File: src/rtl/genius_pkg.sv
// Shared definitions for the Genius game controller and its display decoders:
// state encoding, LFSR geometry and default seed.
package genius_pkg;

  localparam int unsigned LFSR_W = 16;
  // Fibonacci taps 16,14,13,11 (bits 15,13,12,10)
  localparam logic [LFSR_W-1:0] LFSR_TAPS = 16'hB400;
  localparam logic [LFSR_W-1:0] LFSR_SEED_DEFAULT = 16'hACE1;

  typedef enum logic [2:0] {
    ST_IDLE     = 3'd0,
    ST_APPEND   = 3'd1,
    ST_SHOW_ON  = 3'd2,
    ST_SHOW_GAP = 3'd3,
    ST_INPUT    = 3'd4,
    ST_WIN      = 3'd5,
    ST_LOSE     = 3'd6
  } state_e;

  function automatic logic [LFSR_W-1:0] lfsr_next(input logic [LFSR_W-1:0] s);
    return {s[LFSR_W-2:0], ^(s & LFSR_TAPS)};
  endfunction

endpackage

File: src/rtl/genius_lfsr.sv
// Free-running 16-bit Fibonacci LFSR with synchronous reset to SEED.
module genius_lfsr
  import genius_pkg::*;
#(
  parameter logic [LFSR_W-1:0] SEED = LFSR_SEED_DEFAULT
) (
  input  logic              clock,
  input  logic              reset,
  output logic [LFSR_W-1:0] lfsr_o
);

  logic [LFSR_W-1:0] lfsr_q;
  logic [LFSR_W-1:0] lfsr_d;

  always_comb lfsr_d = lfsr_next(lfsr_q);

  always_ff @(posedge clock) begin
    if (reset) lfsr_q <= SEED;
    else       lfsr_q <= lfsr_d;
  end

  assign lfsr_o = lfsr_q;

endmodule

File: src/rtl/genius_core.sv
// Genius (Simon) game controller: grows, replays and checks a random colour sequence.
// Optional input timeout enabled by defining GENIUS_TIMEOUT_EN.
module genius_core
  import genius_pkg::*;
#(
  parameter int unsigned       NUM_COLORS    = 4,
  parameter int unsigned       MAX_LEVEL     = 16,
  parameter int unsigned       SHOW_TICKS    = 4,
  parameter int unsigned       GAP_TICKS     = 2,
  parameter int unsigned       TIMEOUT_TICKS = 64,
  parameter logic [LFSR_W-1:0] LFSR_SEED     = LFSR_SEED_DEFAULT,
  localparam int unsigned      CW            = $clog2(NUM_COLORS),
  localparam int unsigned      LW            = $clog2(MAX_LEVEL + 1)
) (
  input  logic                  clock,
  input  logic                  reset,
  input  logic                  start,
  input  logic [NUM_COLORS-1:0] btn,
  output logic                  show_valid,
  output logic [CW-1:0]         show_color,
  output logic                  awaiting_input,
  output logic [LW-1:0]         level,
  output logic [LW-1:0]         step,
  output logic                  win,
  output logic                  lose
);

  localparam int unsigned MAXT = (SHOW_TICKS > GAP_TICKS) ? SHOW_TICKS : GAP_TICKS;
  localparam int unsigned TW   = $clog2(MAXT + 1);
  localparam int unsigned AW   = (MAX_LEVEL > 1) ? $clog2(MAX_LEVEL) : 1;

  state_e                  state_q, state_d;
  logic [LW-1:0]           level_q, level_d;
  logic [LW-1:0]           step_q, step_d;
  logic [TW-1:0]           tick_q, tick_d;
  logic                    show_valid_q, show_valid_d;
  logic [CW-1:0]           show_color_q, show_color_d;
  logic                    awaiting_q, awaiting_d;
  logic                    win_q, win_d;
  logic                    lose_q, lose_d;

  logic [CW-1:0]           mem_q [MAX_LEVEL];
  logic                    mem_we;
  logic [LFSR_W-1:0]       lfsr;
  logic [CW-1:0]           draw_c;
  logic [CW-1:0]           cur_c;
  logic [NUM_COLORS-1:0]   exp_btn;
  logic                    last_step;
  logic                    unused_lfsr;

`ifdef GENIUS_TIMEOUT_EN
  localparam int unsigned TOW = $clog2(TIMEOUT_TICKS + 1);
  logic [TOW-1:0] to_q, to_d;
`else
  localparam logic [31:0] UNUSED_TIMEOUT = 32'(TIMEOUT_TICKS);
`endif

  genius_lfsr #(.SEED(LFSR_SEED)) u_lfsr (
    .clock  (clock),
    .reset  (reset),
    .lfsr_o (lfsr)
  );

  assign unused_lfsr = ^lfsr[LFSR_W-1:CW];

  // Fold out-of-range draws back into 0..NUM_COLORS-1
  always_comb begin
    draw_c = lfsr[CW-1:0];
    if ({1'b0, lfsr[CW-1:0]} >= (CW+1)'(NUM_COLORS))
      draw_c = CW'({1'b0, lfsr[CW-1:0]} - (CW+1)'(NUM_COLORS));
  end

  assign cur_c     = mem_q[step_q[AW-1:0]];
  assign exp_btn   = NUM_COLORS'(1) << cur_c;
  assign last_step = (step_q == LW'(level_q - LW'(1)));

  always_comb begin
    state_d      = state_q;
    level_d      = level_q;
    step_d       = step_q;
    tick_d       = tick_q;
    mem_we       = 1'b0;
    show_valid_d = 1'b0;
    show_color_d = '0;
    awaiting_d   = 1'b0;
    win_d        = 1'b0;
    lose_d       = 1'b0;
`ifdef GENIUS_TIMEOUT_EN
    to_d         = to_q;
`endif

    case (state_q)
      ST_IDLE: begin
        if (start) begin
          level_d = '0;
          step_d  = '0;
          state_d = ST_APPEND;
        end
      end
      ST_APPEND: begin
        mem_we  = 1'b1;
        level_d = level_q + LW'(1);
        step_d  = '0;
        tick_d  = '0;
        state_d = ST_SHOW_ON;
      end
      ST_SHOW_ON: begin
        if (tick_q == TW'(SHOW_TICKS - 1)) begin
          tick_d  = '0;
          state_d = ST_SHOW_GAP;
        end else begin
          tick_d = tick_q + TW'(1);
        end
      end
      ST_SHOW_GAP: begin
        if (tick_q == TW'(GAP_TICKS - 1)) begin
          tick_d = '0;
          if (last_step) begin
            step_d  = '0;
            state_d = ST_INPUT;
`ifdef GENIUS_TIMEOUT_EN
            to_d    = '0;
`endif
          end else begin
            step_d  = step_q + LW'(1);
            state_d = ST_SHOW_ON;
          end
        end else begin
          tick_d = tick_q + TW'(1);
        end
      end
      ST_INPUT: begin
        // A press always wins over an expiring timeout on the same cycle
        if (btn != '0) begin
          if (btn != exp_btn) begin
            state_d = ST_LOSE;
          end else begin
`ifdef GENIUS_TIMEOUT_EN
            to_d = '0;
`endif
            if (!last_step)                     step_d  = step_q + LW'(1);
            else if (level_q == LW'(MAX_LEVEL)) state_d = ST_WIN;
            else                                state_d = ST_APPEND;
          end
        end
`ifdef GENIUS_TIMEOUT_EN
        else if (to_q == TOW'(TIMEOUT_TICKS - 1)) state_d = ST_LOSE;
        else                                       to_d    = to_q + TOW'(1);
`endif
      end
      ST_WIN, ST_LOSE: state_d = ST_IDLE;
      default:         state_d = ST_IDLE;
    endcase

    // Registered outputs follow the next state; APPEND forwards the colour being written
    show_valid_d = (state_d == ST_SHOW_ON);
    if (show_valid_d) begin
      if (mem_we && (step_d == level_q)) show_color_d = draw_c;
      else                               show_color_d = mem_q[step_d[AW-1:0]];
    end
    awaiting_d = (state_d == ST_INPUT);
    win_d      = (state_d == ST_WIN);
    lose_d     = (state_d == ST_LOSE);
  end

  always_ff @(posedge clock) begin
    if (reset) begin
      state_q      <= ST_IDLE;
      level_q      <= '0;
      step_q       <= '0;
      tick_q       <= '0;
      show_valid_q <= 1'b0;
      show_color_q <= '0;
      awaiting_q   <= 1'b0;
      win_q        <= 1'b0;
      lose_q       <= 1'b0;
`ifdef GENIUS_TIMEOUT_EN
      to_q         <= '0;
`endif
    end else begin
      state_q      <= state_d;
      level_q      <= level_d;
      step_q       <= step_d;
      tick_q       <= tick_d;
      show_valid_q <= show_valid_d;
      show_color_q <= show_color_d;
      awaiting_q   <= awaiting_d;
      win_q        <= win_d;
      lose_q       <= lose_d;
`ifdef GENIUS_TIMEOUT_EN
      to_q         <= to_d;
`endif
    end
  end

  // Sequence memory is intentionally not reset
  always_ff @(posedge clock) begin
    if (mem_we) mem_q[level_q[AW-1:0]] <= draw_c;
  end

  assign show_valid     = show_valid_q;
  assign show_color     = show_color_q;
  assign awaiting_input = awaiting_q;
  assign level          = level_q;
  assign step           = step_q;
  assign win            = win_q;
  assign lose           = lose_q;

endmodule

File: config.mk
export PLATFORM = ihp-sg13g2
export DESIGN_NAME = genius_core
export DESIGN_NICKNAME = d
export VERILOG_FILES = /design/src/rtl/genius_pkg.sv /design/src/rtl/genius_lfsr.sv /design/src/rtl/genius_core.sv
export SDC_FILE = /design/constraint.sdc
export NUM_CORES = 1
export LEC_CHECK = 0
export BUFFER_PORTS_ARGS = -buffer_cell sg13g2_buf_2
export CAP_MARGIN = 20
export CORE_MARGIN = 18
export CORE_UTILIZATION = 42
export CTS_BUF_LIST = sg13g2_buf_4 sg13g2_buf_8 sg13g2_buf_16
export DETAILED_ROUTE_END_ITERATION = 12
export GPL_TIMING_DRIVEN = 1
export PLACE_DENSITY_LB_ADDON = 0.05
export SLEW_MARGIN = 20
export SYNTH_ARGS = -nofsm -noshare
export SYNTH_HDL_FRONTEND = slang
export SYNTH_HIERARCHICAL = 1
export SYNTH_SLANG_ARGS = --single-unit
File: constraint.sdc
create_clock -name clock -period 5.5 [get_ports clock]
set_input_delay 1.1 -clock clock [delete_from_list [all_inputs] [get_ports clock]]
set_output_delay 1.1 -clock clock [all_outputs]
set_load 0.02 [all_outputs]
==> results.py, run 1 <==
metrics = {
    "status": {
        "status": "finished with violations",
        "violations": "fanout limit",
    },
    "setup_path": {
        "reg2reg_from": "step[1]$_SDFF_PP0_",
        "crit_fanout": 8,
        "crit_required_ns": 5.82,
        "crit_type": "register to register",
        "arrival_ns": 3.19,
        "r2r_cells": 15,
        "crit_path_start_kind": "register",
        "r2r_slack_ns": 2.63,
        "end_kind": "register",
        "reg2reg_to": "show_color[0]$_SDFF_PP0_",
    },
    "layout": {
        "drive_gt1_frac": 0.0832,
        "area_growth_pct": 16.4,
        "layout_common_cells": "dfrbpq_1 (70), tiehi (70), nor2_1 (43)",
        "regArea_um2": 3430,
        "fillCellCount": 1058,
        "postLayoutCoreUtil": 0.496,
        "multi_input_area_um2": 3560,
        "finish.net_count": 552,
        "antenna_cells": 0,
    },
    "clock_network": {
        "cts_root_buffer": "buf_4",
        "htreeDepth": 4,
        "tritoncts": "built",
        "clk_pin_slew_worst_paths_ns": 0.04,
        "cts_resized": 0,
        "clockBufferDepth": 2,
        "cts_setup_buffers": 0,
        "clock_sinks": 70,
        "insertion_delay_ns": 0.46,
        "cts_hold_buf": 0,
        "cts_buffers": 17,
    },
    "die": {
        "fp.dieH_um": 170,
        "rows": 35,
        "fp.dieW_um": 170,
        "io_pins": 23,
        "die_area_um2": 28800,
        "start_util": 0.426,
        "core_area_um2": 17700,
        "n_tap_cell": 0,
    },
    "power": {
        "p_per_area_nw_per_um2": 166,
        "peakVddDrop_mv": 3.58,
        "p_leak_nw": 593,
    },
    "routing": {
        "vias": 3355,
        "drc": 0,
        "drtIter0Drc": 178,
        "antenna_left": 0,
        "wirelength_um": 14400,
        "dr.pass1.iters": 4,
        "wl_per_cell_um": 26.0,
        "vias_per_cell": 6.07,
    },
    "global_routing": {
        "grt_max_degree": 17,
        "grt_pass1_vias": 3440,
        "grt.busiest_layer": "Metal2",
        "metal3_usage": 0.120,
        "global_route.overflow_total": 0,
        "antenna_found_initial": 0,
        "grt_use_total": 0.0716,
        "grt_pass1_wl_um": 23000,
        "gr-usage-metal2": 0.172,
        "grt_use_metal4": 0,
    },
    "place": {
        "place_congestion": 0.481,
        "dp_hpwl_um": 11200,
        "io_buffer_count": 22,
    },
    "run": {
        "drv_cap": 0,
    },
    "timing": {
        "worst_pin_slew_ns": 0.373,
        "drv_fanout": 1,
        "drv_slew": 0,
        "finalHoldViolCount": 0,
        "clock.fmax_ghz": 0.349,
        "finClkSkew_ns": 0.00758,
        "fin_crit_ns": 2.87,
        "timing.final.crit_share": 0.521,
        "finalSetupViolCount": 0,
        "relSlewSlack": 0.851,
        "fin_tns_setup_ns": 0,
        "rsz0062_at_grt": "false",
    },
    "synthesis": {
        "synth_cells": 447,
        "synth_warnings": 4,
        "syn_area_um2": 7520,
        "syn_area_per_cell_um2": 16.8,
    },
    "hold_path": {
        "whs_endpoint": "u_lfsr/lfsr_o[12]$_SDFF_PP0_",
        "whs_path_depth": 1,
        "hp-class": "register to register",
        "min_from": "u_lfsr/lfsr_o[11]$_SDFF_PP1_",
    },
}
==> per-stage QoR <==
stage | power [mW] | hold slack [ns] | std cells | setup WS (ns) | area [um^2]
finish | 1.46 | 0.260 | 553 | 2.63 | 8760
global route | 1.51 | 0.269 | 553 | 2.39 | 8760
CTS | 1.47 | 0.260 | 553 | 2.66 | 8760
detailed placement | 0.824 | 0.251 | 526 | 2.38 | 7970
global placement | 0.823 | 0.249 | 526 | 2.44 | 7970
floorplan | 0.801 | 0.246 | 515 | 3.00 | 8020
==> cell type report <==
type                    instances  area share
clock inverters                10     0.00621
flip-flops and latches         70       0.391
repair buffers                 47      0.0435
tie cells                      70      0.0580
inverters                      16     0.00994
multi-input cells             323       0.407
clock buffers                  17      0.0845
==> report_power, final <==
| part | total, mW | switching (mW) | internal, mW |
|---|---|---|---|
| combinational | 0.0923 | 0.0523 | 0.0399 |
| clock | 0.639 | 0.189 | 0.449 |
| sequential | 0.725 | 0.0119 | 0.713 |
| total | 1.46 | 0.253 | 1.20 |
==> sequential cells by signal, summed over array words and instances, names as in the netlist <==
name and flops:
awaiting_input 1, level 5, lose 1, mem_q 32, show_color 2, show_valid 1, state_q 3, step 5
tick_q 3, u_lfsr/lfsr_o 16, win 1
==> critical path, cell delays in order (launching register included) <==
cell	delay, ns
dfrbpq_1	0.28
buf_1	0.23
mux2_1	0.21
mux4_1	0.28
or4_1	0.19
nand4_1	0.05
a22oi_1	0.14
buf_1	0.18
o21ai_1	0.14
nor2b_2	0.18
buf_1	0.18
buf_1	0.18
a22oi_1	0.10
a221oi_1	0.18
a22oi_1	0.08
a221oi_1	0.13
==> worst max path at each step <==
| stage | from | end |
|---|---|---|
| CTS | step[1]$_SDFF_PP0_ | show_color[0]$_SDFF_PP0_ |
| floorplan | btn[2] | show_color[0]$_SDFF_PP0_ |
| global route | step[1]$_SDFF_PP0_ | show_color[0]$_SDFF_PP0_ |
| finish | step[1]$_SDFF_PP0_ | show_color[0]$_SDFF_PP0_ |
| global placement | btn[2] | show_color[1]$_SDFF_PP0_ |
| detailed placement | btn[2] | show_color[0]$_SDFF_PP0_ |
==> routing by layer <==
layer / wire, um / part of all wire
Metal2: 7140 / 0.50
Metal3: 6880 / 0.48
Metal4: 340 / 0.024
Metal5: 0 / 0
Power figures use the tool's default switching activity.
==> inputs of run 2 (changes only) <==
--- a/config.mk
+++ b/config.mk
@@ -5,6 +5,7 @@
 export SDC_FILE = /design/constraint.sdc
 export NUM_CORES = 1
 export LEC_CHECK = 0
+export ABC_AREA = 1
 export BUFFER_PORTS_ARGS = -buffer_cell sg13g2_buf_2
 export CAP_MARGIN = 20
 export CORE_MARGIN = 18
==> constraint.sdc (replaced) <==
create_clock -name clock -period 2.66 [get_ports clock]
set_input_delay 0.532 -clock clock [delete_from_list [all_inputs] [get_ports clock]]
set_output_delay 0.532 -clock clock [all_outputs]
set_load 0.02 [all_outputs]
==> run 2 against run 1 <==
The run still ends with fanout limit unresolved. Worst hold slack worse by 0.00066 ns. Design area is 0.39% lower. Area after synthesis is 0.84% lower. Register-to-register slack worse by 2.3 ns. Highest routed layer is now Metal5. Routed wire length is 3.6% higher. Largest power group unchanged. First-iteration DRC count is 62% higher. Sequential share of layout area is 0.15 points higher.
==> results.py, run 2 <==
metrics = {
    "timing": {
        "finClkSkew_ns": 0.00923,
        "drv_slew": 0,
        "clock.fmax_ghz": 0.422,
        "relSlewSlack": 0.792,
        "drv_fanout": 1,
        "timing.final.crit_share": 0.891,
        "finalSetupViolCount": 0,
        "finalHoldViolCount": 0,
        "holdWs_ns": 0.259,
        "worst_pin_slew_ns": 0.521,
        "fin_tns_setup_ns": 0,
        "fin_crit_ns": 2.37,
        "rsz0062_at_grt": "false",
    },
    "routing": {
        "dr.pass1.iters": 4,
        "vias_per_cell": 5.65,
        "vias": 3611,
        "drtIter0Drc": 288,
        "wl_per_cell_um": 23.3,
        "antenna_left": 0,
        "wirelength_um": 14900,
        "drc": 0,
    },
    "power": {
        "power.total_mw": 2.95,
        "p_per_area_nw_per_um2": 338,
        "peakVddDrop_mv": 12.0,
        "p_leak_nw": 590,
    },
    "place": {
        "io_buffer_count": 22,
        "place_congestion": 0.487,
        "dp_hpwl_um": 11800,
    },
    "clock_network": {
        "cts_root_buffer": "buf_4",
        "htreeDepth": 4,
        "insertion_delay_ns": 0.46,
        "cts_hold_buf": 0,
        "tritoncts": "built",
        "clock_sinks": 70,
        "clockBufferDepth": 2,
        "cts_buffers": 17,
        "clk_pin_slew_worst_paths_ns": 0.04,
    },
    "synthesis": {
        "syn_area_um2": 7460,
        "synth_cells": 526,
        "synth_warnings": 4,
        "syn_area_per_cell_um2": 14.2,
    },
    "layout": {
        "largest_reg_flops": 32,
        "area_growth_pct": 17.0,
        "layout_common_cells": "nand2_1 (114), dfrbpq_1 (70), tiehi (70)",
        "postLayoutCoreUtil": 0.496,
        "layout_commonest_cell": "nand2_1",
        "fillCellCount": 1083,
        "multi_input_area_um2": 3310,
        "drive_gt1_frac": 0.111,
        "regArea_um2": 3430,
        "antenna_cells": 0,
        "finish.net_count": 638,
    },
    "die": {
        "rows": 35,
        "die_area_um2": 28700,
        "core_area_um2": 17600,
        "n_tap_cell": 0,
        "fp.dieW_um": 169,
        "fp.dieH_um": 169,
        "io_pins": 23,
        "start_util": 0.424,
    },
    "run": {
        "drv_cap": 0,
    },
    "setup_path": {
        "arrival_ns": 2.70,
        "crit_path_start_kind": "register",
        "crit_fanout": 8,
        "crit_type": "register to register",
        "end_kind": "register",
        "crit_required_ns": 2.99,
    },
    "global_routing": {
        "antenna_found_initial": 0,
        "grt_pass1_vias": 3591,
        "global_route.overflow_total": 0,
        "grt_use_total": 0.0755,
        "grt_max_degree": 17,
        "grt_pass1_wl_um": 23800,
    },
    "status": {
        "status": "finished with violations",
        "violations": "fanout limit",
    },
    "hold_path": {
        "hp-class": "input pin to register",
    },
}
[run 2: final timing paths]
check	startpoint	end	slack (ns)	depth (start not counted)
setup reg to reg	step[0]$_SDFF_PP0_	show_color[1]$_SDFF_PP0_	0.29	21
hold / removal	reset	u_lfsr/lfsr_o[9]$_SDFF_PP0_	0.26	2
setup / recovery	step[0]$_SDFF_PP0_	show_color[1]$_SDFF_PP0_	0.29	21
hold reg to reg	u_lfsr/lfsr_o[7]$_SDFF_PP1_	u_lfsr/lfsr_o[8]$_SDFF_PP0_	0.26	1
[run 2: routing by layer]
metal   wire [um]  global-route usage  vias up
Metal5         63                   0        -
Metal4        905                   0        4
Metal3       6310               0.114      113
Metal2       7590               0.197     1604
Metal1          -                   -     1890
[run 2: cell type report]
type,count,share of cell area
flip-flops and latches,70,0.393
multi-input cells,376,0.380
clock buffers,17,0.0848
tie cells,70,0.0582
repair buffers,42,0.0410
inverters,54,0.0372
clock inverters,10,0.00624
[run 2: critical path: stages, from the launching register on]
cell and delay, ns:
dfrbpq_1 0.28, buf_2 0.18, nand2_2 0.16, nor2_2 0.09
nor3_2 0.05, nand2_1 0.05, nand3_1 0.15, a21oi_1 0.10
nand3_1 0.09, nand2_2 0.06, nand4_1 0.13, nand2_2 0.09
nand2_2 0.11, nand2_2 0.09, buf_4 0.12, inv_2 0.05
nand2_1 0.04, nand3_1 0.07, nand3_1 0.06, nand3_1 0.12
nor2b_1 0.11, nor2b_2 0.04
[run 2: repair_timing]
item,in CTS,in global routing
setup endpoints to repair,0,2
setup buffers,0,1
resized for setup,0,2
[run 2: per-stage QoR]
step	setup WS [ns]	instance area, um^2	instances
2_1_floorplan	0.787	7950	594
3_3_place_gp	0.336	7910	611
3_5_place_dp	0.268	7910	611
4_1_cts	0.243	8710	638
5_1_grt	0.0157	8730	639
6_report	0.291	8730	639
[run 2: report_power, final]
group          switching (mW)  internal (mW)
combinational           0.106         0.0557
sequential             0.0150           1.46
clock                   0.380          0.928
==> inputs of run 3 (changes only) <==
==> constraint.sdc (replaced) <==
create_clock -name clock -period 2 [get_ports clock]
set_input_delay 0.4 -clock clock [delete_from_list [all_inputs] [get_ports clock]]
set_output_delay 0.4 -clock clock [all_outputs]
set_load 0.02 [all_outputs]
==> run 3 against run 2 <==
Global-route usage up 0.32 points. Largest power group unchanged. The flow finishes with violations (fanout limit, setup timing). Utilization up 3.9 points. Via count up 4.6%. Routed wire length up 5.5%. Sequential cell count unchanged. Critical path depth unchanged. Sequential power up 32%. Setup slack worse by 0.34 ns. Clock-buffer cell count unchanged. Clock power up 33%. Total power up 34%. Critical path type unchanged.
==> results.py, run 3 (synthesis gave the netlist of run 2 again) <==
metrics = {
    "place": {
        "dpl_cell_area_um2": 8460,
        "io_buffer_count": 22,
        "place_congestion": 0.496,
        "dp_hpwl_um": 12400,
        "preCtsSetupSlack_ns": -0.119,
    },
    "run": {
        "drv_cap": 0,
    },
    "routing": {
        "vias_per_cell": 5.40,
        "dr.pass1.iters": 4,
        "antenna_left": 0,
        "wirelength_um": 15700,
        "wl_per_cell_um": 22.4,
        "vias": 3778,
        "drc": 0,
        "drtIter0Drc": 230,
    },
    "timing": {
        "clock.fmax_ghz": 0.487,
        "worst_pin_slew_ns": 0.475,
        "setup_slack_ns": -0.0534,
        "finalHoldViolCount": 0,
        "finalSetupViolCount": 2,
        "drv_fanout": 1,
        "rsz0062_at_grt": "true",
        "timing.final.crit_share": 1.03,
        "drv_slew": 0,
        "fin_crit_ns": 2.05,
        "finClkSkew_ns": 0.0196,
        "holdWs_ns": 0.114,
        "relSlewSlack": 0.810,
    },
    "die": {
        "rows": 35,
        "core_area_um2": 17600,
        "fp.dieH_um": 169,
        "start_util": 0.424,
        "io_pins": 23,
        "fp.dieW_um": 169,
        "die_area_um2": 28700,
        "n_tap_cell": 0,
    },
    "layout": {
        "layout_common_cells": "nand2_1 (110), tiehi (70), nand3_1 (68), dfrbpq_1 (68)",
        "antenna_cells": 0,
        "drive_gt1_frac": 0.151,
        "fin_area_um2": 9420,
        "layout_commonest_cell": "nand2_1",
        "finish.net_count": 699,
        "area_growth_pct": 26.2,
        "largest_reg_flops": 32,
    },
    "setup_path": {
        "end_kind": "register",
        "crit_fanout": 6,
        "crit_slowest_cell": "dfrbpq_2",
        "critPathBufInv": 5,
        "crit_path_start_kind": "register",
        "crit_type": "register to register",
        "crit_required_ns": 2.35,
        "cp_top_family": "simple AND/OR/NAND/NOR gates",
        "path_cells": "buf_8 > buf_8 > o21ai_1 > nand3_1 > nand2_2 > nand2_2 > nand2_1 > nand3_1 > nand2_2 > nand4_1 > nand2_2 > buf_1 > nand2_1 > nand2_2 > buf_8 > buf_2 > nand3_1 > nand3_1 > nand3_1 > nor2b_2 > nor2b_2",
        "arrival_ns": 2.40,
        "slowest_delay_ns": 0.20,
    },
    "clock_network": {
        "htreeDepth": 4,
        "cts_root_buffer": "buf_4",
        "clockBufferDepth": 2,
        "cts_buffers": 17,
        "insertion_delay_ns": 0.47,
        "clock_sinks": 70,
        "cts_hold_buf": 0,
        "clk_pin_slew_worst_paths_ns": 0.04,
        "tritoncts": "built",
    },
    "power": {
        "p_leak_nw": 559,
        "p_per_area_nw_per_um2": 419,
        "power.total_mw": 3.94,
        "peakVddDrop_mv": 10.3,
    },
    "global_routing": {
        "grt_max_degree": 17,
        "antenna_found_initial": 0,
        "grt_use_total": 0.0787,
        "global_route.overflow_total": 0,
        "grt_pass1_vias": 3800,
        "grt_pass1_wl_um": 24800,
    },
    "hold_path": {
        "hp-class": "input pin to register",
    },
    "status": {
        "status": "finished with violations",
        "violations": "fanout limit, setup timing",
    },
}
-- run 3: cell count changes in the layout (fill, tap and decap cells not counted), sizes merged --
cell,previous run,this run
buf,59,120
-- run 3: where the power goes --
| group | switching, mW | internal [mW] |
|---|---|---|
| Clock | 0.507 | 1.24 |
| Combinational | 0.147 | 0.0866 |
| Sequential | 0.0173 | 1.95 |
-- run 3: worst reg2reg max path, stage delays in order, from the launching register on --
cell	delay (ns)
dfrbpq_2	0.20
buf_8	0.09
buf_8	0.08
o21ai_1	0.18
nand3_1	0.13
nand2_2	0.08
nand2_2	0.06
nand2_1	0.04
nand3_1	0.09
nand2_2	0.06
nand4_1	0.12
nand2_2	0.08
buf_1	0.09
nand2_1	0.06
nand2_2	0.04
buf_8	0.08
buf_2	0.09
nand3_1	0.08
nand3_1	0.07
nand3_1	0.09
nor2b_2	0.10
nor2b_2	0.04
-- run 3: worst paths after layout --
check	startpoint	to	slack, ns	cells after the start
max	step[0]$_SDFF_PP0_	show_color[1]$_SDFF_PP0_	-0.05	21
min	reset	state_q[0]$_SDFF_PP0_	0.11	2
max reg2reg	step[0]$_SDFF_PP0_	show_color[1]$_SDFF_PP0_	-0.05	21
min reg2reg	u_lfsr/lfsr_o[8]$_SDFF_PP0_	u_lfsr/lfsr_o[9]$_SDFF_PP0_	0.24	1
-- run 3: cell type report --
type | count | area [um^2]
fillers | 1043 | 8170
repair buffers | 103 | 1010
clock inverters | 10 | 54.4
multi-input cells | 376 | 3350
tie cells | 70 | 508
flip-flops and latches | 70 | 3430
inverters | 54 | 328
clock buffers | 17 | 740
-- run 3: per-stage QoR --
step / instances / utilization / setup TNS [ns]
after global placement: 665 / 0.481 / -0.121
after detailed placement: 665 / 0.481 / -0.235
after CTS: 695 / 0.529 / -0.0743
final: 700 / 0.535 / -0.104
after floorplan: 594 / - / 0
after global routing: 700 / 0.535 / -0.524
-- run 3: per-layer routing --
metal	share of wire	routed length, um	up-vias	GRT usage
Metal5	0.00038	6	-	0
Metal4	0.048	757	2	0
Metal3	0.40	6350	104	0.116
Metal2	0.55	8580	1660	0.210
Metal1	-	-	2012	-
-- run 3: repair_timing --
action,4_1_cts,5_1_grt
endpoints found under the setup margin,2,5
gates resized for setup,8,21
pin swaps,9,19
setup buffers,3,7
